<file path="config.mk">
export PLATFORM = asap7
export DESIGN_NAME = detect_pulse_gen_flat
export DESIGN_NICKNAME = d
export VERILOG_FILES = /design/src/rtl/detect_pulse_gen_if.sv /design/src/rtl/detect_pulse_gen.sv /design/src/flat_wrapper.sv
export SDC_FILE = /design/constraint.sdc
export NUM_CORES = 1
export LEC_CHECK = 0
export BUFFER_PORTS_ARGS = -buffer_cell BUFx2_ASAP7_75t_R
export CORE_UTILIZATION = 40
export CORNER = BC
export DETAILED_ROUTE_END_ITERATION = 12
export MAX_ROUTING_LAYER = M5
export PLACE_DENSITY = 0.65
export RECOVER_POWER = 100
export SLEW_MARGIN = 20
export SYNTH_ARGS = -nofsm -noshare
export SYNTH_HDL_FRONTEND = slang
export SYNTH_SLANG_ARGS = --single-unit
</file>
<file path="constraint.sdc">
# times in ps, capacitances in fF
create_clock -name clk -period 730 [get_ports clk]
set_input_delay 73 -clock clk [delete_from_list [all_inputs] [get_ports clk]]
set_output_delay 73 -clock clk [all_outputs]
set_load 2 [all_outputs]
</file>
<file path="src/rtl/detect_pulse_gen_if.sv">
// Sample-in / detect-out bundle for one microphone channel.
// master = sample front-end side, slave = detect_pulse_gen.
interface detect_pulse_gen_if #(
  parameter int SAMPLE_W = 16,
  parameter int CNT_W    = 8
);
  logic                       en;
  logic                       sample_valid;
  logic signed [SAMPLE_W-1:0] sample;
  logic [SAMPLE_W-1:0]        threshold;
  logic                       detect;
  logic                       busy;
  logic [CNT_W-1:0]           event_count;

  modport master (
    output en,
    output sample_valid,
    output sample,
    output threshold,
    input  detect,
    input  busy,
    input  event_count
  );

  modport slave (
    input  en,
    input  sample_valid,
    input  sample,
    input  threshold,
    output detect,
    output busy,
    output event_count
  );
endinterface

</file>
<file path="src/rtl/detect_pulse_gen.sv">
// Magnitude-threshold detector: CONFIRM qualifying samples fire one
// fixed-width detect pulse, followed by a blind holdoff window.
module detect_pulse_gen #(
  parameter int SAMPLE_W       = 16,
  parameter int CONFIRM        = 4,
  parameter int PULSE_CYCLES   = 8,
  parameter int HOLDOFF_CYCLES = 64,
  parameter int CNT_W          = 8
) (
  input logic               clk,
  input logic               rst,
  detect_pulse_gen_if.slave bus
);

  localparam int MAX_CP =
    (CONFIRM > PULSE_CYCLES) ? CONFIRM : PULSE_CYCLES;
  localparam int MAXP =
    (MAX_CP > HOLDOFF_CYCLES) ? MAX_CP : HOLDOFF_CYCLES;
  localparam int CW = $clog2(MAXP + 1);

  localparam logic [CW-1:0] ONE_C     = CW'(1);
  localparam logic [CW-1:0] CONF_LAST = CW'(CONFIRM - 1);
  localparam logic [CW-1:0] P_END     = CW'(PULSE_CYCLES);
  localparam logic [CW-1:0] H_END     = CW'(HOLDOFF_CYCLES);

  localparam logic [CNT_W-1:0]    ONE_N = CNT_W'(1);
  localparam logic [SAMPLE_W-1:0] ONE_S = SAMPLE_W'(1);

  typedef enum logic [1:0] {
    S_IDLE,
    S_CONF,
    S_PULSE,
    S_HOLD
  } state_t;

  state_t           state;
  logic [CW-1:0]    conf;
  logic [CW-1:0]    tmr;
  logic             detect_q;
  logic             busy_q;
  logic [CNT_W-1:0] cnt_q;

  logic [SAMPLE_W-1:0] raw;
  logic [SAMPLE_W-1:0] mag;
  logic                qual;

  // Unsigned negate: -2^(W-1) lands on 2^(W-1) without overflow
  assign raw  = bus.sample;
  assign mag  = raw[SAMPLE_W-1] ? (~raw + ONE_S) : raw;
  assign qual = bus.sample_valid && (mag >= bus.threshold);

  always_ff @(posedge clk) begin
    if (rst) begin
      state    <= S_IDLE;
      conf     <= '0;
      tmr      <= '0;
      detect_q <= 1'b0;
      busy_q   <= 1'b0;
      cnt_q    <= '0;
    end else if (!bus.en) begin
      state    <= S_IDLE;
      conf     <= '0;
      tmr      <= '0;
      detect_q <= 1'b0;
      busy_q   <= 1'b0;
    end else begin
      unique case (state)
        // conf is 0 in IDLE, so CONFIRM==1 fires straight from IDLE
        S_IDLE, S_CONF: begin
          if (qual) begin
            busy_q <= 1'b1;
            if (conf == CONF_LAST) begin
              state    <= S_PULSE;
              conf     <= '0;
              tmr      <= ONE_C;
              detect_q <= 1'b1;
              cnt_q    <= cnt_q + ONE_N;
            end else begin
              state <= S_CONF;
              conf  <= conf + ONE_C;
            end
          end else if (bus.sample_valid) begin
            state  <= S_IDLE;
            conf   <= '0;
            busy_q <= 1'b0;
          end
        end
        S_PULSE: begin
          if (tmr == P_END) begin
            detect_q <= 1'b0;
            if (HOLDOFF_CYCLES == 0) begin
              state  <= S_IDLE;
              tmr    <= '0;
              busy_q <= 1'b0;
            end else begin
              state <= S_HOLD;
              tmr   <= ONE_C;
            end
          end else begin
            tmr <= tmr + ONE_C;
          end
        end
        S_HOLD: begin
          if (tmr == H_END) begin
            state  <= S_IDLE;
            tmr    <= '0;
            busy_q <= 1'b0;
          end else begin
            tmr <= tmr + ONE_C;
          end
        end
        default: begin
          state  <= S_IDLE;
          busy_q <= 1'b0;
        end
      endcase
    end
  end

  assign bus.detect      = detect_q;
  assign bus.busy        = busy_q;
  assign bus.event_count = cnt_q;

endmodule

</file>
<file path="src/flat_wrapper.sv">
// flat-port wrapper written by rule: the top's interface ports become plain ports
module detect_pulse_gen_flat 
#(
  parameter int SAMPLE_W       = 16,
  parameter int CONFIRM        = 4,
  parameter int PULSE_CYCLES   = 8,
  parameter int HOLDOFF_CYCLES = 64,
  parameter int CNT_W          = 8
)
  (clk, rst, bus_en, bus_sample_valid, bus_sample, bus_threshold, bus_detect, bus_busy, bus_event_count);
  detect_pulse_gen_if #(.SAMPLE_W(SAMPLE_W), .CNT_W(CNT_W)) bus_i ();
  input logic clk;
  input logic rst;
  input wire logic [$bits(bus_i.en)-1:0] bus_en;
  input wire logic [$bits(bus_i.sample_valid)-1:0] bus_sample_valid;
  input wire logic [$bits(bus_i.sample)-1:0] bus_sample;
  input wire logic [$bits(bus_i.threshold)-1:0] bus_threshold;
  output wire logic [$bits(bus_i.detect)-1:0] bus_detect;
  output wire logic [$bits(bus_i.busy)-1:0] bus_busy;
  output wire logic [$bits(bus_i.event_count)-1:0] bus_event_count;
  assign bus_i.en = bus_en;
  assign bus_i.sample_valid = bus_sample_valid;
  assign bus_i.sample = bus_sample;
  assign bus_i.threshold = bus_threshold;
  assign bus_detect = bus_i.detect;
  assign bus_busy = bus_i.busy;
  assign bus_event_count = bus_i.event_count;
  detect_pulse_gen #(.SAMPLE_W(SAMPLE_W), .CONFIRM(CONFIRM), .PULSE_CYCLES(PULSE_CYCLES), .HOLDOFF_CYCLES(HOLDOFF_CYCLES), .CNT_W(CNT_W)) u_core (.clk(clk), .rst(rst), .bus(bus_i));
endmodule
</file>
==> results.md, run 1 <==
### Routing
* **Vias per Instance** 6.740
* **detailed router's first-iteration violation count** 60
* **average detailed-routed wire length per instance** 1.614 um
* **antenna viol nets, final** 0
* **via count** 2514
* **post-route DRC violation count** 0
* **1st-pass router iterations** 3
* **Final Routed Wirelength** 602 um

### Synthesis
* **syn nets** 303
* **netlist area before placement** 32.43 um2
* **Seq/Total Area, Yosys** 23.38%
* **synthesized instance count** 267
* **Synth Flop Type** DFFHQNx1
* **Synth warnings** 1
* **post-synthesis area per instance** 0.1214 um2
* **area share of the leading cell type in the synthesized netlist** 23.38%
* **post-synthesis register bit count** 26
* **post-synthesis cell type count** 40
* **Async S/R FF share, synth** 0%
* **largest area contributor in the synthesized netlist** DFFHQNx1
* **leading cell types by total area after synthesis** DFFHQNx1 (23%), XNOR2x2 (5.4%), INVx1 (4.9%)

### Critical path
* **type of destination of the critical path** flip-flop
* **delay of the slowest critical-path stage** 53 ps
* **cell-by-cell listing of the critical path** BUFx2, OR5x1, OR3x1, OA21x2, OR4x1, OR4x1, OR5x2, AND2x2, OR4x1, OA211x2
* **critical-path cell with the highest stage delay** OR5x1
* **kind of start point of the critical path** input pin
* **CP Data Arrival Time** 377 ps
* **critical path required time** 768 ps
* **startpoint-to-endpoint class of the critical path** in -> reg
* **highest net fanout along the worst path** 7
* **Most common cell on crit path** OR4x1

### Placed design
* **last weighted congestion value of the routability-driven placer** 0.5433
* **# port buffers** 45
* **post-DP HPWL** 500.3 um
* **worst slack, placed** 346.2 ps

### Clock tree
* **clock buffers created by TritonCTS** 3
* **Max clock buf depth** 2
* **register clock-pin slew on the reported worst setup and hold paths** 33 ps
* **post-CTS setup-driven buffer insertion count** 0
* **CTS H-Tree Depth** 1
* **CTS Sinks** 26
* **worst-skew pair later-pin latency** 38 ps
* **clk root buf** BUFx2
* **clock tree from TritonCTS** built
* **Post-CTS Hold Fix Bufs** 0
* **count of instances resized after the clock tree is built** 0

### STA
* **Achievable Freq** 2947 MHz
* **post-route clock period utilization** 46.48%
* **transition time of the tightest slew-check pin** 70.12 ps
* **total negative setup slack** 0 ps
* **Setup Skew** 3.429 ps
* **unrepaired setup endpoints after global routing** no
* **Max-slew headroom** 78.09%
* **max-slew violations** 0
* **final setup violation count** 0
* **crit path setup slack, layout** 390.7 ps
* **final critical-path required period** 339.3 ps
* **number of hold violations in the final report** 0

### Pwr
* **leakage component of the power** 21.83 nW
* **Max VDD drop** 0.0009538 V
* **part of the total power dissipated in the clock network** 22.4%
* **Internal Dissipation** 80.30 uW
* **proportion of power drawn by flip-flops and latches** 47.3%
* **Comb pwr share** 30.3%
* **power density relative to cell area** 3071 mW/mm2
* **power dissipated by switching net loads** 33.80 uW
* **fraction of power spent switching nets** 29.62%
* **Pwr Total** 114.1 uW

### Global routing
* **overflow left after global routing** 0
* **maximum number of pins on one net before global-route repair** 25
* **Total Routing Usage GR** 8.098%
* **first-pass GRT wire length** 1.045 mm
* **number of global-route vias before repair** 2450

### Die
* **Std-Cell Core Area** 79.87 um2
* **die outline width** 11.00 um
* **die outline area** 121.1 um2
* **Row Count** 33
* **Starting Density** 40.60%
* **chip height** 11.00 um
* **I/O pin count** 46

### Layout
* **number of diodes** 0
* **number of nets in the finished design** 344
* **area delta synth->final** 14.61%
* **most frequent cells in the layout** BUFx2 (48), INVx1 (36), DFFHQNx1 (26)
* **leading cell type in the layout, fill and taps excluded** BUFx2
* **ratio of cells with drive above 1 in the final layout** 39.74%

### Flow run
* **maxcap violations** 0

### Hold path
* **classification of the worst-slack hold path** in -> reg

### Run status
* **outcome** finished clean

-- per-layer routing --
layer / routed length, um / up-vias / share of wire, % / global-route usage, %
M1: - / 1063 / - / -
M2: 259 / 1330 / 43 / 14.60
M3: 293 / 102 / 49 / 12.62
M4: 35 / 19 / 5.8 / 1.256
M5: 15 / 0 / 2.5 / 1.614
M6: 0 / 0 / 0 / -
M7: 0 / - / 0 / -
-- metrics by stage --
stage               instances  area (um2)  hold slack, ps  utilization, %
finish                    373       37.16           45.89           46.53
detailed placement        369       36.89           43.69           46.18
global route              373       37.16           45.67           46.53
global placement          369       36.89           45.34           46.18
floorplan                 267       32.43           40.96               -
CTS                       373       37.22           45.60           46.60
-- cells by family after synthesis --
kind of cell	after synthesis	synth area share, %
xor gates and xnor gates	16	7.914
AOI/OAI and AO/OA	79	31.16
and+or+nand+nor	100	29.99
buffers and inverters	45	7.149
DFF	26	23.38
adders and majority gates	1	0.4047
-- state kept, by name, indices dropped and copies added (netlist names) --
name and count:
u_core.bus.event_count 8, u_core.conf 7, u_core.tmr 7, u_core.state 2, u_core.bus.busy 1, u_core.bus.detect 1
-- power groups by stage --
stage	Clock, mW	Sequential, mW	Combinational, mW
after global placement	0	0.0561	0.0347
after global routing	0.0272	0.0540	0.0360
after CTS	0.0262	0.0540	0.0349
after detailed placement	0	0.0561	0.0349
final	0.0256	0.0539	0.0346
after floorplan	0	0.0561	0.0260
-- cell type report --
type                       count  area (um2)
inverter                      36       1.575
tap                           66       1.925
clock buffer                   4      0.3353
timing repair buffer          45       3.281
multi-input combinational    196       22.47
fill                         426       42.70
sequential                    26       7.582
-- cells in the mapped netlist, types with 5 or more instances --
library cell	instances
AND3x1	16
AO21x1	14
INVx1	36
OA31x2	5
OR3x1	8
OR4x1	7
OA21x2	15
AND2x2	10
BUFx2	7
AOI211x1	5
XNOR2x2	11
DFFHQNx1	26
XOR2x2	5
AO32x1	6
NOR2x1	10
NAND2x1	17
AND4x1	7
OR5x1	6
OA211x2	7
OAI21x1	8
OR2x2	6
-- critical path: cells and delay by family --
| family | cells | cell delay (ps) |
|---|---|---|
| buf+inv | 1 | 15 |
| compound gates | 2 | 50 |
| simple gates | 7 | 235 |
-- worst paths after layout --
check / startpoint / end / slack, ps / cells after the start
setup reg to reg: u_core.conf[5]$_SDFFE_PP0P_ / u_core.bus.event_count[5]$_SDFFE_PP0P_ / 518 / 6
setup / recovery: bus_sample[2] / u_core.bus.event_count[5]$_SDFFE_PP0P_ / 391 / 10
hold reg to reg: u_core.conf[1]$_SDFFE_PP0P_ / u_core.conf[1]$_SDFFE_PP0P_ / 47 / 2
hold / removal: rst / u_core.bus.event_count[4]$_SDFFE_PP0P_ / 46 / 2
No activity file was read; power rests on OpenSTA's default activity.
==> inputs of run 2 (changes only) <==
Settings changed: PLACE_DENSITY 0.65 to 0.67.
Clock period 730 ps to 280 ps, I/O delays scaled along.
==> run 2 against run 1 <==
Against the previous run: via count rose by 7.7%; sequential power rose to 2.6 times the previous value; register-to-register slack lost 450 ps; cell count increased by 9.7%; total power increased to 2.7 times the previous value; global-route usage grew 0.70 points; routed wire length grew 7.8%; combinational power grew to 3.1 times the previous value; setup slack got worse by 380 ps; sequential share of layout area decreased by 1.6 points; final area is 8.5% higher; non-clock buffer count up 36; critical endpoint unchanged; highest routed layer unchanged.
==> results.md, run 2 (synthesis results as in run 1) <==
### Routing
* **detailed router's first-iteration violation count** 88
* **average detailed-routed wire length per instance** 1.587 um
* **Vias per Instance** 6.621
* **via count** 2708
* **post-route DRC violation count** 0
* **1st-pass router iterations** 2
* **antenna viol nets, final** 0
* **Final Routed Wirelength** 649 um

### Critical path
* **highest net fanout along the worst path** 7
* **CP Data Arrival Time** 311 ps
* **type of destination of the critical path** flip-flop
* **kind of start point of the critical path** input pin
* **critical path required time** 319 ps
* **startpoint-to-endpoint class of the critical path** in -> reg

### STA
* **crit path setup slack, layout** 7.451 ps
* **number of hold violations in the final report** 0
* **transition time of the tightest slew-check pin** 67.34 ps
* **final critical-path required period** 272.5 ps
* **final setup violation count** 0
* **Setup Skew** 4.360 ps
* **Max-slew headroom** 78.96%
* **unrepaired setup endpoints after global routing** no
* **Achievable Freq** 3669 MHz
* **post-route clock period utilization** 97.34%
* **max-slew violations** 0
* **total negative setup slack** 0 ps

### Hold path
* **classification of the worst-slack hold path** in -> reg

### Die
* **die outline width** 11.00 um
* **chip height** 11.00 um
* **Row Count** 33
* **Std-Cell Core Area** 79.87 um2
* **die outline area** 121.1 um2
* **Starting Density** 40.60%
* **I/O pin count** 46

### Clock tree
* **CTS Sinks** 26
* **CTS H-Tree Depth** 1
* **post-CTS setup-driven buffer insertion count** 0
* **clock tree from TritonCTS** built
* **Max clock buf depth** 2
* **worst-skew pair later-pin latency** 38 ps
* **count of instances resized after the clock tree is built** 0
* **Post-CTS Hold Fix Bufs** 0
* **clk root buf** BUFx2
* **register clock-pin slew on the reported worst setup and hold paths** 35 ps
* **clock buffers created by TritonCTS** 3

### Placed design
* **# port buffers** 45
* **area of placed instances** 40.10 um2
* **worst slack, placed** -37.23 ps
* **post-DP HPWL** 549.1 um
* **last weighted congestion value of the routability-driven placer** 0.5801

### Pwr
* **Max VDD drop** 0.001942 V
* **Pwr Total** 308.9 uW
* **leakage component of the power** 24.67 nW
* **power density relative to cell area** 7662 mW/mm2

### Global routing
* **maximum number of pins on one net before global-route repair** 16
* **overflow left after global routing** 0
* **first-pass GRT wire length** 1.141 mm
* **Total Routing Usage GR** 8.801%
* **number of global-route vias before repair** 2741

### Layout
* **number of diodes** 0
* **number of nets in the finished design** 380
* **leading cell type in the layout, fill and taps excluded** BUFx2
* **total non-filler cell area in the finished layout** 40.31 um2
* **count of filler cells inserted in the layout** 413
* **Largest register FFs** 8
* **most frequent cells in the layout** BUFx2 (49), INVx1 (36), BUFx3 (34)
* **area delta synth->final** 24.33%
* **ratio of cells with drive above 1 in the final layout** 46.06%

### Flow run
* **maxcap violations** 0

### Run status
* **outcome** finished clean

## run 2: cell types whose count changed in the layout (fill, tap and decap cells not counted), sizes merged
cell and delta:
BUF +35, INV +1
## run 2: where the power goes
part	internal (mW)	switching, mW
Combinational	0.0591	0.0477
Sequential	0.140	0.000563
Clock	0.0169	0.0444
## run 2: worst max-delay path, cell delays in order
cell and delay [ps]:
BUFx2 13, OR5x1 49, OR3x1 29, OA21x2 19, OR4x1 23, OR4x1 31, OR5x2 37, AND2x2 23
OR4x1 30, OA211x2 27
## run 2: through the flow
| stage | cells | util (%) | hold WS [ps] |
|---|---|---|---|
| after global placement | 405 | 50.20 | 45.47 |
| after global routing | 409 | 50.47 | 1.073 |
| final | 409 | 50.47 | 1.557 |
| after detailed placement | 405 | 50.20 | 45.11 |
| after CTS | 409 | 50.57 | 1.705 |
| after floorplan | 267 | - | 40.98 |
## run 2: path summary, 6_finish.rpt
check	slack (ps)	depth (start not counted)	start	to
max	7	10	bus_sample[2]	u_core.bus.event_count[5]$_SDFFE_PP0P_
min	2	2	rst	u_core.bus.event_count[4]$_SDFFE_PP0P_
max reg2reg	69	6	u_core.conf[5]$_SDFFE_PP0P_	u_core.bus.event_count[5]$_SDFFE_PP0P_
min reg2reg	47	1	u_core.bus.event_count[6]$_SDFFE_PP0P_	u_core.bus.event_count[6]$_SDFFE_PP0P_
## run 2: routing by layer
metal / wire, um / GRT usage [%]
M6: 0 / -
M7: 0 / -
M5: 14 / 1.374
M4: 34 / 1.124
M2: 262 / 15.31
M3: 338 / 14.65
## run 2: final cells by class
cell class / instances / area, um2 / share of cell area (%)
Multi-Input combinational cell: 196 / 22.47 / 55.73
Sequential cell: 26 / 7.582 / 18.81
Timing Repair Buffer: 81 / 6.474 / 16.06
Tap cell: 66 / 1.925 / 4.774
Inverter: 36 / 1.575 / 3.906
Clock buffer: 3 / 0.2187 / 0.5425
Clock inverter: 1 / 0.07290 / 0.1808
==> inputs of run 3 (changes only) <==
==> constraint.sdc (replaced) <==
# times in ps, capacitances in fF
create_clock -name clk -period 280 [get_ports clk]
set_input_delay 42 -clock clk [delete_from_list [all_inputs] [get_ports clk]]
set_output_delay 42 -clock clk [all_outputs]
set_load 2 [all_outputs]
==> run 3 against run 2 <==
Against the previous run: flip-flop and latch count stayed put; cell count is 1.2% higher; combinational power hardly changed; clock skew is 0.16 ps lower; critical endpoint is now u_core.conf[6]$_SDFFE_PP0P_; via count is 2.2% higher.
==> results.md, run 3 (synthesis results as in run 1) <==
### Run status
* **outcome** finished clean

### Global routing
* **overflow left after global routing** 0
* **Total Routing Usage GR** 8.186%
* **first-pass GRT wire length** 1.060 mm
* **maximum number of pins on one net before global-route repair** 15
* **number of global-route vias before repair** 2664

### STA
* **final critical-path required period** 278.9 ps
* **Setup Skew** 4.196 ps
* **transition time of the tightest slew-check pin** 46.43 ps
* **max-slew violations** 0
* **final setup violation count** 0
* **total negative setup slack** 0 ps
* **number of hold violations in the final report** 0
* **Achievable Freq** 3586 MHz
* **Max-slew headroom** 85.49%
* **post-route clock period utilization** 99.61%
* **unrepaired setup endpoints after global routing** yes

### Routing
* **post-route DRC violation count** 0
* **Final Routed Wirelength** 622 um
* **detailed router's first-iteration violation count** 43
* **antenna viol nets, final** 0
* **via count** 2768
* **1st-pass router iterations** 3
* **Vias per Instance** 6.686
* **average detailed-routed wire length per instance** 1.502 um

### Layout
* **Largest register FFs** 8
* **number of diodes** 0
* **ratio of cells with drive above 1 in the final layout** 47.13%
* **area delta synth->final** 26.30%
* **count of filler cells inserted in the layout** 458
* **final standard cell count with taps included and fillers excluded** 414
* **area taken by flip-flops and latches** 7.582 um2
* **total non-filler cell area in the finished layout** 40.96 um2
* **number of nets in the finished design** 385
* **most frequent cells in the layout** BUFx2 (47), BUFx3 (40), INVx1 (36)
* **Multi-input gate area** 22.54 um2
* **leading cell type in the layout, fill and taps excluded** BUFx2

### Clock tree
* **Max clock buf depth** 2
* **Post-CTS Hold Fix Bufs** 0
* **CTS H-Tree Depth** 1
* **clock buffers created by TritonCTS** 3
* **CTS Sinks** 26
* **register clock-pin slew on the reported worst setup and hold paths** 34 ps
* **clk root buf** BUFx2
* **clock tree from TritonCTS** built
* **worst-skew pair later-pin latency** 38 ps

### Pwr
* **Pwr Total** 316.2 uW
* **power density relative to cell area** 7722 mW/mm2
* **leakage component of the power** 25.67 nW
* **Max VDD drop** 0.002036 V

### Die
* **I/O pin count** 46
* **Std-Cell Core Area** 79.87 um2
* **Row Count** 33
* **Starting Density** 40.60%
* **die outline area** 121.1 um2
* **chip height** 11.00 um
* **die outline width** 11.00 um

### Placed design
* **# port buffers** 45
* **last weighted congestion value of the routability-driven placer** 0.5640
* **total instance count after detailed placement** 408
* **area of placed instances** 40.42 um2
* **post-DP HPWL** 535.6 um

### Hold path
* **classification of the worst-slack hold path** in -> reg

### Critical path
* **Worst Reg2Reg Path Length in Cells** 6
* **kind of start point of the critical path** input pin
* **start of the worst register-to-register path** u_core.conf[5]$_SDFFE_PP0P_
* **worst setup path start** bus_sample[0]
* **Critical Path Sink** u_core.conf[6]$_SDFFE_PP0P_
* **critical register-to-register path endpoint** u_core.bus.event_count[5]$_SDFFE_PP0P_
* **CP Data Arrival Time** 307 ps
* **R2R setup slack** 67 ps
* **startpoint-to-endpoint class of the critical path** in -> reg
* **type of destination of the critical path** flip-flop
* **critical path required time** 308 ps
* **highest net fanout along the worst path** 7

### Flow run
* **maxcap violations** 0

## run 3: final cells by class
cell class              count  area share [%]
multi-input cells         196           55.04
flip-flops and latches     26           18.51
repair buffers             86           17.09
well taps                  66           4.699
inverters                  36           3.845
clock buffers               4          0.8188
## run 3: critical path: stages
cell,delay (ps)
BUFx2,13
OR4x2,39
AO21x2,24
OR3x1,21
AO32x1,25
OR4x1,29
OR5x2,44
NAND2x1,24
OA21x2,26
AND3x1,19
## run 3: repair_timing
action	4_1_cts	5_1_grt
setup buffers	0	2
pin swaps	0	6
hold endpoints to repair	0	0
endpoints found under the setup margin	5	14
resized for setup	0	2
## run 3: metrics by stage
step                hold WS, ps  worst slack (ps)  utilization [%]
finish                    15.46             1.102            51.28
global placement          44.71            -43.91            50.60
detailed placement        43.85            -45.53            50.60
floorplan                 40.98            -35.61                -
global route              16.10            -2.924            51.28
CTS                       15.64            -1.061            51.02
## run 3: power breakdown
part | internal, mW | total [mW] | switching [mW]
clock | 0.0233 | 0.0663 | 0.0430
combinational | 0.0614 | 0.109 | 0.0479
sequential | 0.140 | 0.141 | 0.000538
## run 3: worst min-delay path by stage
stage | depth (start not counted) | endpoint | slack [ps] | start
final | 2 | u_core.bus.event_count[4]$_SDFFE_PP0P_ | 15 | rst
after floorplan | 1 | u_core.bus.event_count[6]$_SDFFE_PP0P_ | 41 | u_core.bus.event_count[6]$_SDFFE_PP0P_
after global routing | 2 | u_core.bus.event_count[4]$_SDFFE_PP0P_ | 16 | rst
after detailed placement | 1 | u_core.bus.event_count[6]$_SDFFE_PP0P_ | 44 | u_core.bus.event_count[6]$_SDFFE_PP0P_
after global placement | 1 | u_core.bus.event_count[6]$_SDFFE_PP0P_ | 45 | u_core.bus.event_count[6]$_SDFFE_PP0P_
after CTS | 2 | u_core.bus.event_count[4]$_SDFFE_PP0P_ | 16 | rst
## run 3: routing by layer
layer	track usage, %	vias up	wire length (um)
M1	-	1145	-
M2	13.57	1485	243
M3	13.89	110	324
M4	1.124	28	34
M5	1.614	0	20
M6	-	0	0
M7	-	-	0
